### src/rtl/ext_entry_queue.sv
// Request/response front end for an external entry method: a DEPTH-entry call FIFO
// feeding a small FSM that forms each result (concatenation or wrapping sum) and holds it until taken.
module ext_entry_queue #(
    parameter int ARG_W    = 32,
    parameter int NUM_ARGS = 2,
    parameter int DEPTH    = 4,
    parameter int MODE     = 0,
    localparam int RES_W   = ARG_W * NUM_ARGS,
    localparam int CW      = $clog2(DEPTH) + 1
) (
    input  logic             clk,
    input  logic             rst,
    input  logic             f_req_valid,
    output logic             f_req_ready,
    output logic             f_req_busy,
    input  logic [RES_W-1:0] f_req_args,
    output logic [CW-1:0]    f_req_count,
    output logic             f_res_valid,
    input  logic             f_res_ready,
    output logic [RES_W-1:0] f_res_0,
    output logic [1:0]       dbg_state
);

    // Handshakes: a call moves on a rising edge with f_req_valid & f_req_ready;
    // a result moves on a rising edge with f_res_valid & f_res_ready. Ready never looks at valid.

    localparam int AW = $clog2(DEPTH);
    localparam int KW = (NUM_ARGS > 1) ? $clog2(NUM_ARGS) : 1;

    typedef enum logic [1:0] {
        S_IDLE = 2'd0,
        S_CALC = 2'd1,
        S_OUT  = 2'd2
    } state_e;

    state_e           state_q, state_d;
    logic [RES_W-1:0] work_q, work_d;
    logic [ARG_W-1:0] acc_q, acc_d;
    logic [KW-1:0]    k_q, k_d;
    logic [RES_W-1:0] res_q, res_d;
    logic             res_valid_q, res_valid_d;
    logic             ready_q, ready_d;
    logic             busy_q, busy_d;
    logic [CW-1:0]    count_q, count_d;
    logic [AW-1:0]    wr_ptr_q, wr_ptr_d;
    logic [AW-1:0]    rd_ptr_q, rd_ptr_d;
    logic [RES_W-1:0] mem_q [DEPTH];
    logic             push;
    logic             pop;

    always_comb begin
        state_d     = state_q;
        work_d      = work_q;
        acc_d       = acc_q;
        k_d         = k_q;
        res_d       = res_q;
        res_valid_d = res_valid_q;
        pop         = 1'b0;

        case (state_q)
            S_IDLE: begin
                if (count_q != '0) begin
                    pop     = 1'b1;
                    work_d  = mem_q[rd_ptr_q];
                    acc_d   = '0;
                    k_d     = '0;
                    state_d = S_CALC;
                end
            end
            S_CALC: begin
                if (MODE == 0) begin
                    res_d       = work_q;
                    res_valid_d = 1'b1;
                    state_d     = S_OUT;
                end else begin
                    // The working copy shifts left so the next argument is always the top slice.
                    acc_d  = acc_q + work_q[RES_W-1 -: ARG_W];
                    work_d = work_q << ARG_W;
                    k_d    = k_q + KW'(1);
                    if (k_q == KW'(NUM_ARGS - 1)) begin
                        res_d       = RES_W'(acc_d);
                        res_valid_d = 1'b1;
                        state_d     = S_OUT;
                    end
                end
            end
            S_OUT: begin
                if (f_res_ready) begin
                    res_valid_d = 1'b0;
                    state_d     = S_IDLE;
                end
            end
            default: begin
                res_valid_d = 1'b0;
                state_d     = S_IDLE;
            end
        endcase
    end

    always_comb begin
        push     = f_req_valid & ready_q;
        wr_ptr_d = push ? wr_ptr_q + AW'(1) : wr_ptr_q;
        rd_ptr_d = pop ? rd_ptr_q + AW'(1) : rd_ptr_q;
        case ({push, pop})
            2'b10:   count_d = count_q + CW'(1);
            2'b01:   count_d = count_q - CW'(1);
            default: count_d = count_q;
        endcase
        // Flags are registered from the post-edge occupancy and state.
        ready_d = (count_d < CW'(DEPTH));
        busy_d  = (count_d != '0) | (state_d != S_IDLE);
    end

    always_ff @(posedge clk or posedge rst) begin
        if (rst) begin
            state_q     <= S_IDLE;
            work_q      <= '0;
            acc_q       <= '0;
            k_q         <= '0;
            res_q       <= '0;
            res_valid_q <= 1'b0;
            ready_q     <= 1'b0;
            busy_q      <= 1'b0;
            count_q     <= '0;
            wr_ptr_q    <= '0;
            rd_ptr_q    <= '0;
        end else begin
            state_q     <= state_d;
            work_q      <= work_d;
            acc_q       <= acc_d;
            k_q         <= k_d;
            res_q       <= res_d;
            res_valid_q <= res_valid_d;
            ready_q     <= ready_d;
            busy_q      <= busy_d;
            count_q     <= count_d;
            wr_ptr_q    <= wr_ptr_d;
            rd_ptr_q    <= rd_ptr_d;
        end
    end

    // Storage needs no reset: occupancy gates every read.
    always_ff @(posedge clk) begin
        if (push) begin
            mem_q[wr_ptr_q] <= f_req_args;
        end
    end

    assign f_req_ready = ready_q;
    assign f_req_busy  = busy_q;
    assign f_req_count = count_q;
    assign f_res_valid = res_valid_q;
    assign f_res_0     = res_q;
    assign dbg_state   = state_q;

endmodule

### config.mk
export PLATFORM = ihp-sg13g2
export DESIGN_NAME = ext_entry_queue
export DESIGN_NICKNAME = d
export VERILOG_FILES = /design/src/rtl/ext_entry_queue.sv
export SDC_FILE = /design/constraint.sdc
export NUM_CORES = 1
export LEC_CHECK = 0
export BUFFER_PORTS_ARGS = -buffer_cell sg13g2_buf_2
export CORE_MARGIN = 30
export CORE_UTILIZATION = 30
export CTS_BUF_LIST = sg13g2_buf_4
export DETAILED_ROUTE_END_ITERATION = 8
export GPL_TIMING_DRIVEN = 0
export HOLD_SLACK_MARGIN = 0.15
export PLACE_DENSITY = 0.52
export REMOVE_ABC_BUFFERS = 1
export SKIP_LAST_GASP = 1
export SLEW_MARGIN = 10
export SYNTH_ARGS = -nofsm -noshare
export SYNTH_HDL_FRONTEND = slang
export SYNTH_SLANG_ARGS = --single-unit
### constraint.sdc
create_clock -name clk -period 9.4 [get_ports clk]
set_clock_uncertainty 0.2 [all_clocks]
set_input_delay 1.88 -clock clk [delete_from_list [all_inputs] [get_ports clk]]
set_output_delay 1.88 -clock clk [all_outputs]
set_load 0.02 [all_outputs]
==> results.yml, run 1 <==
run_status:
  status: "finished with violations"
  failed_checks: "fanout limit"
synthesis:
  yosys_register_bits: 396
  synthMuxAreaShare_pct: 30.7
  netlist_top_cells_area: "dfrbpq_1, mux2_1, mux4_1, buf_8, buf_16"
  synth_xor_area_share_pct: 0.283
  synth_cell_types: 32
  syn-instance-count: 954
  ys.warnings.count: 1
  synth_area_leader_cell: "dfrbpq_1"
  synth_comb_area_leader: "multiplexers"
  syn_area_um2: 30700
  synth-compound-area-share_pct: 0.348
  synth_seq_area_share_pct: 63.1
  synth-simple-area-share_pct: 0.732
  synth_top_area_share_pct: 63.1
  avgSynthCellArea_um2: 32.2
drt:
  drt-initial-drc-count: 246
  dr_wl_metal4_um: 107
  drc_errors: 0
  ant_nets: 0
  avgViaCountPerCell: 5.48
  wirelength_metal2_um: 33400
  drt-wirelength-per-cell_um: 34.3
  postRouteWirelength_um: 64600
  drt_pass1_iterations: 4
  top_layer_used: "Metal5"
  routed-wl-metal3_um: 31100
  vias: 10300
sta:
  setup_tns_ps: 0
  worstMarginPinSlew_ps: 492
  final_hold_viol_count: 0
  post-route-period-util_pct: 36.9
  relSlewSlack_pct: 80.4
  maxSlewViolCount: 0
  setup_viol: 0
  drv_fanout: 1
  whs_ps: 125
  layout_setup_ws_ps: 5930
  rsz0062_at_grt: "no"
  timing.fmax_mhz: 288
  layout_min_cycle_time_ps: 3470
final_layout:
  seqCellArea_um2: 19400
  n_fill_cell: 6044
  diodes: 0
  final_core_util_pct: 40.0
  stdcell_count: 1885
  syn2layout_area_growth_pct: 32.2
  drive_gt1_share_pct: 13.5
  multi_input_area_um2: 9860
  nNetsFinal: 1915
cts:
  cts.reportedPaths.clkPinSlew_ps: 40
  root_buffer: "buf_4"
  htreeDepth: 4
  clock_path_buffers: 3
  insertion_delay_ps: 530
  numClockSinks: 396
  post_cts_resized: 0
  cts_buffers: 93
  cts_setup_buffers: 0
  cts_hold_buf: 307
  cts_tree: "built"
worst_hold_path:
  hold_depth: 1
  hp-class: "register to register"
pwr:
  ir_drop_v: 0.00223
  p_leak_nw: 4110
  pwr_density_cell_nw_per_um2: 183
critical_path:
  crit_arrival_ps: 3660
  setup.worst_path.class: "input pin to register"
  r2r_cells: 5
  required_ps: 9580
  start_kind: "input pin"
  crit_fanout: 8
  end_kind: "register"
floorplanning:
  ios: 140
  dieArea_um2: 144000
  die_x_um: 380
  core_area_um2: 102000
  num_tap_cells: 0
  num_rows: 84
  initial_core_util_pct: 30.3
  die_h_um: 380
global_route:
  overflow: 0
  grt_max_degree: 17
  grt_pass1_vias: 11800
  grt_usage_pct: 5.90
  grt_pass1_wl_um: 94600
  antenna_found_initial: 2
placed_design:
  dp.cells: 1397
  io_buffers: 139
  hpwlAfterDp_um: 44400
  routabilityCongestion: 0.501
  preCtsSetupSlack_ps: 5300
flow_run:
  drv_cap: 0
==> path summary, 6_finish.rpt <==
| kind | startpoint | end | slack [ps] |
|---|---|---|---|
| max reg2reg | rd_ptr_q[0]$_DFFE_PP0P_ | work_q[26]$_DFFE_PP0P_ | 7050 |
| min in group asynchronous | rst | work_q[31]$_DFFE_PP0P_ | 1710 |
| max in group asynchronous | rst | dbg_state[0]$_DFF_PP0_ | 6530 |
| min | mem_q[0][36]$_DFFE_PP_ | mem_q[0][36]$_DFFE_PP_ | 130 |
| max | f_req_valid | mem_q[3][0]$_DFFE_PP_ | 5930 |
| min reg2reg | mem_q[0][36]$_DFFE_PP_ | mem_q[0][36]$_DFFE_PP_ | 130 |
==> metrics by stage <==
stage,total power (W),area (µm²)
final,0.00742,40600
after global routing,0.00781,40600
after CTS,0.00736,39900
after detailed placement,0.00576,33200
after global placement,0.00623,32400
after floorplan,0.00537,31100
==> synthesized netlist by cell type, drive strengths merged <==
cell type    n
nand2        4
and2         1
xor2         1
dfrbpq     396
xnor2        5
nand3b       1
nand2b       1
a21oi        3
or2          1
mux4        64
nand3        1
buf         64
or3          1
nor2b        2
o21ai        5
nand4        2
nor3         4
mux2       385
a22oi        2
nor2         4
tiehi        1
a21o         1
inv          5
==> where the power goes <==
group	total (W)	switching, W	internal [W]
combinational	0.00287	0.000894	0.00198
clock	0.000832	0.000437	0.000391
sequential	0.00372	0.000245	0.00348
total	0.00742	0.00158	0.00584
==> critical path, stage by stage <==
cell	delay, ps
buf_2	70
and2_1	160
nand3_1	90
buf_1	240
buf_1	270
buf_1	350
buf_1	360
mux2_1	230
==> cell usage in the layout, fill, tap and decap left out, types with 2 or more instances in the layout <==
cell type / instances
a21oi_1: 3
a22oi_1: 2
buf_1: 113
buf_2: 139
buf_4: 97
dfrbpq_1: 396
dlygate4sd3_1: 355
inv_1: 37
inv_2: 2
inv_4: 2
mux2_1: 376
mux2_2: 9
mux4_1: 64
nand2_1: 3
nand4_1: 2
nor2_1: 2
nor2_2: 2
nor3_1: 2
nor3_2: 2
o21ai_1: 5
tiehi: 256
xnor2_1: 5
==> logic make-up after synthesis <==
kind of cell,Yosys count
AO/OA/AOI/OAI,11
XOR/XNOR,6
buffers and inverters,69
flip-flops,396
multiplexers,449
other,1
AND/OR/NAND/NOR,22
==> registers in the layout (all words and copies together) (netlist names) <==
name         flops
mem_q          256
f_res_0         64
work_q          64
f_req_count      3
dbg_state        2
rd_ptr_q         2
wr_ptr_q         2
f_req_busy       1
f_req_ready      1
f_res_valid      1
==> layout make-up <==
type | count | share of cell area (%)
timing repair buffer | 607 | 19.4
clock inverter | 36 | 0.518
tie | 256 | 4.57
clock buffer | 97 | 3.46
sequential | 396 | 47.7
inverter | 5 | 0.0670
multi-input combinational | 488 | 24.3
==> metal layers <==
metal / vias to the layer above / global-route usage, %
Metal3: 21 / 10.4
Metal1: 5512 / -
Metal5: - / 0
Metal4: 2 / 0
Metal2: 4802 / 13.4
No activity file was read; power rests on OpenSTA's default activity.
==> run 2, diff against run 1 <==
clock period = 3.2 ns   (was 9.4 ns; I/O delays follow)
==> results.yml, run 2 (synthesis gave the netlist of run 1 again) <==
flow_run:
  drv_cap: 0
drt:
  avgViaCountPerCell: 5.38
  vias: 10500
  ant_nets: 0
  drt_pass1_iterations: 4
  drc_errors: 0
  drt-initial-drc-count: 248
  postRouteWirelength_um: 65400
  drt-wirelength-per-cell_um: 33.4
cts:
  root_buffer: "buf_4"
  cts_buffers: 93
  htreeDepth: 4
  clock_path_buffers: 3
  cts_tree: "built"
  insertion_delay_ps: 530
  cts.reportedPaths.clkPinSlew_ps: 50
  post_cts_resized: 0
  numClockSinks: 396
floorplanning:
  core_area_um2: 102000
  num_tap_cells: 0
  num_rows: 84
  ios: 140
  initial_core_util_pct: 30.3
  die_h_um: 380
  die_x_um: 380
  dieArea_um2: 144000
critical_path:
  crit_top_cell: "buf_1"
  path_cells: "dlygate4sd3_1 > buf_2 > and2_1 > nand3_1 > buf_1 > buf_1 > buf_1 > buf_1 > mux2_1 > dlygate4sd3_1"
  required_ps: 3400
  crit_arrival_ps: 3130
  crit_fanout: 8
  end_kind: "register"
  max_stage_delay_ps: 370
  setup.worst_path.class: "input pin to register"
  cpMaxStageDelayCell: "dlygate4sd3_1"
  start_kind: "input pin"
  r2r_cells: 8
placed_design:
  place_area_um2: 33200
  dp.cells: 1397
  io_buffers: 139
  hpwlAfterDp_um: 44400
  routabilityCongestion: 0.501
sta:
  relSlewSlack_pct: 80.5
  maxSlewViolCount: 0
  final_hold_viol_count: 0
  setup_tns_ps: 0
  post-route-period-util_pct: 91.7
  rsz0062_at_grt: "no"
  worstMarginPinSlew_ps: 490
  timing.fmax_mhz: 341
  drv_fanout: 1
  layout_min_cycle_time_ps: 2930
  setup_viol: 0
final_layout:
  stdcell_count: 1957
  final_common_cell: "dlygate4sd3_1"
  nNetsFinal: 1987
  syn2layout_area_growth_pct: 36.1
  layout_common_cells: "dlygate4sd3_1, dfrbpq_1, mux2_1"
  final_area_um2: 41800
  diodes: 0
  final_core_util_pct: 41.2
  largest_register_ffs: 256
  n_fill_cell: 5960
  drive_gt1_share_pct: 13.0
  regMostFlops: "mem_q"
pwr:
  pwr_density_cell_nw_per_um2: 525
  total_power_w: 0.0220
  p_leak_nw: 4060
  ir_drop_v: 0.00665
global_route:
  grt_max_degree: 17
  grt_usage_pct: 5.89
  overflow: 0
  grt_pass1_wl_um: 94400
  grt_pass1_vias: 11800
  antenna_found_initial: 2
run_status:
  failed_checks: "fanout limit"
  status: "finished with violations"
worst_hold_path:
  hold_depth: 1
  hp-class: "register to register"
-- run 2: timing repair --
action,in CTS,in global routing
hold buffers,307,120
endpoints found under the setup margin,0,0
endpoints found under the hold margin,384,104
setup buffers,0,0
-- run 2: final cells by class --
type | count | area [µm²] | area share [%]
clock buffer | 97 | 1410 | 3.37
clock inverter | 36 | 210 | 0.503
inverter | 5 | 27.2 | 0.0651
multi-input combinational | 488 | 9860 | 23.6
sequential | 396 | 19400 | 46.4
tie | 256 | 1860 | 4.44
timing repair buffer | 679 | 9050 | 21.7
-- run 2: worst paths after layout --
kind	start	to	slack [ps]
worst max-delay path	f_req_valid	mem_q[3][59]$_DFFE_PP_	270
max in group asynchronous	rst	f_res_valid$_DFFE_PP0P_	1550
worst max register to register	f_req_ready$_DFF_PP0_	mem_q[3][59]$_DFFE_PP_	620
min in group asynchronous	rst	work_q[31]$_DFFE_PP0P_	480
worst min register to register	f_res_0[39]$_DFFE_PP0P_	f_res_0[39]$_DFFE_PP0P_	120
worst min-delay path	f_res_0[39]$_DFFE_PP0P_	f_res_0[39]$_DFFE_PP0P_	120
-- run 2: worst max-delay path: cells and delay by family --
family	cells	cell delay, ps
buffers and inverters	7	2010
and+or+nand+nor	2	250
muxes	1	220
-- run 2: power by group --
group | internal (W) | switching, W
logic | 0.00593 | 0.00263
registers | 0.0102 | 0.000745
clock network | 0.00115 | 0.00129
total | 0.0173 | 0.00466
-- run 2: routing by layer --
layer	vias to the layer above	routed length, µm	GRT usage, %	part of all wire [%]
Metal2	4843	34300	13.4	52
Metal3	28	31000	10.4	47
Metal5	-	14	0	0.021
Metal1	5647	-	-	-
Metal4	2	123	0	0.19
-- run 2: metrics by stage --
stage | worst slack [ps] | hold WS (ps)
2_1_floorplan | -319 | 99.0
3_3_place_gp | -2940 | 109
3_5_place_dp | 338 | 106
4_1_cts | 468 | 119
5_1_grt | 96.0 | 150
6_report | 267 | 123
==> run 3, diff against run 2 <==
CELL_PAD_IN_SITES_DETAIL_PLACEMENT = 1   (was unset)
CELL_PAD_IN_SITES_GLOBAL_PLACEMENT = 1   (was unset)
PLACE_DENSITY = 0.56   (was 0.52)
==> results.yml, run 3 (synthesis gave the netlist of run 1 again) <==
sta:
  layout_min_cycle_time_ps: 2730
  rsz0062_at_grt: "no"
  setup_viol: 0
  final_hold_viol_count: 0
  post-route-period-util_pct: 85.4
  relSlewSlack_pct: 79.4
  drv_fanout: 1
  layout_setup_ws_ps: 467
  maxSlewViolCount: 0
  timing.fmax_mhz: 366
  worstMarginPinSlew_ps: 516
critical_path:
  end_kind: "register"
  crit_arrival_ps: 2930
  reg2reg_from: "f_req_ready$_DFF_PP0_"
  startpoint: "f_req_ready$_DFF_PP0_"
  crit_fanout: 8
  start_kind: "register"
  setup.worst_path.class: "register to register"
  required_ps: 3390
cts:
  cts_buffers: 94
  numClockSinks: 396
  insertion_delay_ps: 530
  cts_tree: "built"
  post_cts_resized: 0
  cts.reportedPaths.clkPinSlew_ps: 50
  htreeDepth: 4
  root_buffer: "buf_4"
  cts_setup_buffers: 0
  clock_path_buffers: 3
floorplanning:
  core_area_um2: 102000
  initial_core_util_pct: 30.3
  ios: 140
  dieArea_um2: 144000
  die_h_um: 380
  die_x_um: 380
  num_rows: 84
  num_tap_cells: 0
global_route:
  grt_pass1_vias: 12100
  grt_pass1_wl_um: 98200
  antenna_found_initial: 0
  overflow: 0
  grt_max_degree: 17
  grt_usage_pct: 6.12
drt:
  vias: 10600
  drc_errors: 0
  drt-wirelength-per-cell_um: 34.8
  postRouteWirelength_um: 68000
  drt_pass1_iterations: 4
  ant_nets: 0
  drt-initial-drc-count: 293
  avgViaCountPerCell: 5.42
run_status:
  failed_checks: "fanout limit"
  status: "finished with violations"
pwr:
  pwr_density_cell_nw_per_um2: 526
  p_leak_nw: 3930
  total_power_w: 0.0219
  ir_drop_v: 0.00377
placed_design:
  hpwlAfterDp_um: 44900
  place_area_um2: 33200
  preCtsSetupSlack_ps: 211
  io_buffers: 139
  routabilityCongestion: 0.496
final_layout:
  layout_common_cells: "dlygate4sd3_1, dfrbpq_1, mux2_1"
  final_common_cell: "dlygate4sd3_1"
  diodes: 0
  final_area_um2: 41600
  drive_gt1_share_pct: 13.5
  syn2layout_area_growth_pct: 35.4
  largest_register_ffs: 256
  regMostFlops: "mem_q"
  n_fill_cell: 6417
  nNetsFinal: 1971
flow_run:
  drv_cap: 0
worst_hold_path:
  min-delay-start: "f_res_0[24]$_DFFE_PP0P_"
  hp-class: "register to register"
==> run 3: cell types whose count changed in the layout (fill, tap and decap cells not counted) <==
cell / delta
inv_4: +1
dlygate4sd3_1: -19
inv_1: +5
buf_1: +2
inv_2: +8
==> run 3: stage by stage <==
stage	hold WS [ps]	std cells	setup TNS [ps]	utilization [%]
3_3_place_gp	109	1284	-764990	31.9
3_5_place_dp	106	1399	0	32.7
6_report	120	1954	0	41.0
4_1_cts	111	1856	0	39.4
5_1_grt	150	1954	0	41.0
2_1_floorplan	99.0	1145	-53590	-
==> run 3: layout make-up <==
| cell class | instances | area [µm²] | share of cell area [%] |
|---|---|---|---|
| multi-input cells | 488 | 9860 | 23.7 |
| tie cells | 256 | 1860 | 4.46 |
| clock buffers | 97 | 1410 | 3.38 |
| inverters | 5 | 27.2 | 0.0654 |
| clock inverters | 50 | 307 | 0.737 |
| repair buffers | 662 | 8760 | 21.0 |
| flip-flops and latches | 396 | 19400 | 46.6 |
==> run 3: worst paths after layout <==
| path | to | cells past startpoint | slack [ps] |
|---|---|---|---|
| hold / removal | f_res_0[24]$_DFFE_PP0P_ | 1 | 120 |
| setup reg to reg | mem_q[2][61]$_DFFE_PP_ | 8 | 470 |
| hold reg to reg | f_res_0[24]$_DFFE_PP0P_ | 1 | 120 |
| max in group asynchronous | work_q[47]$_DFFE_PP0P_ | 6 | 1460 |
| min in group asynchronous | f_res_0[54]$_DFFE_PP0P_ | 3 | 480 |
| setup / recovery | mem_q[2][61]$_DFFE_PP_ | 8 | 470 |
==> run 3: repair_timing <==
action | 4_1_cts | 5_1_grt
endpoints found under the setup margin | 0 | 0
hold buffers | 310 | 98
hold endpoints to repair | 379 | 94
==> run 3: routing by layer <==
layer,up-vias,wire (µm),global-route usage [%]
Metal5,-,0,0
Metal2,4931,35300,13.9
Metal4,0,168,0
Metal1,5636,-,-
Metal3,17,32500,10.9
==> run 3: worst max-delay path, cell delays in order (launching register included) <==
cell	delay (ps)
dfrbpq_1	210
nand2_1	170
nor3_2	120
buf_1	260
buf_1	340
buf_1	360
buf_1	350
mux2_1	230
dlygate4sd3_1	380
==> run 3: report_power, final <==
| part | switching (W) | total, W | internal (W) |
|---|---|---|---|
| Combinational | 0.00266 | 0.00845 | 0.00579 |
| Sequential | 0.000740 | 0.0109 | 0.0102 |
| Clock | 0.00133 | 0.00251 | 0.00117 |
| Total | 0.00474 | 0.0219 | 0.0172 |
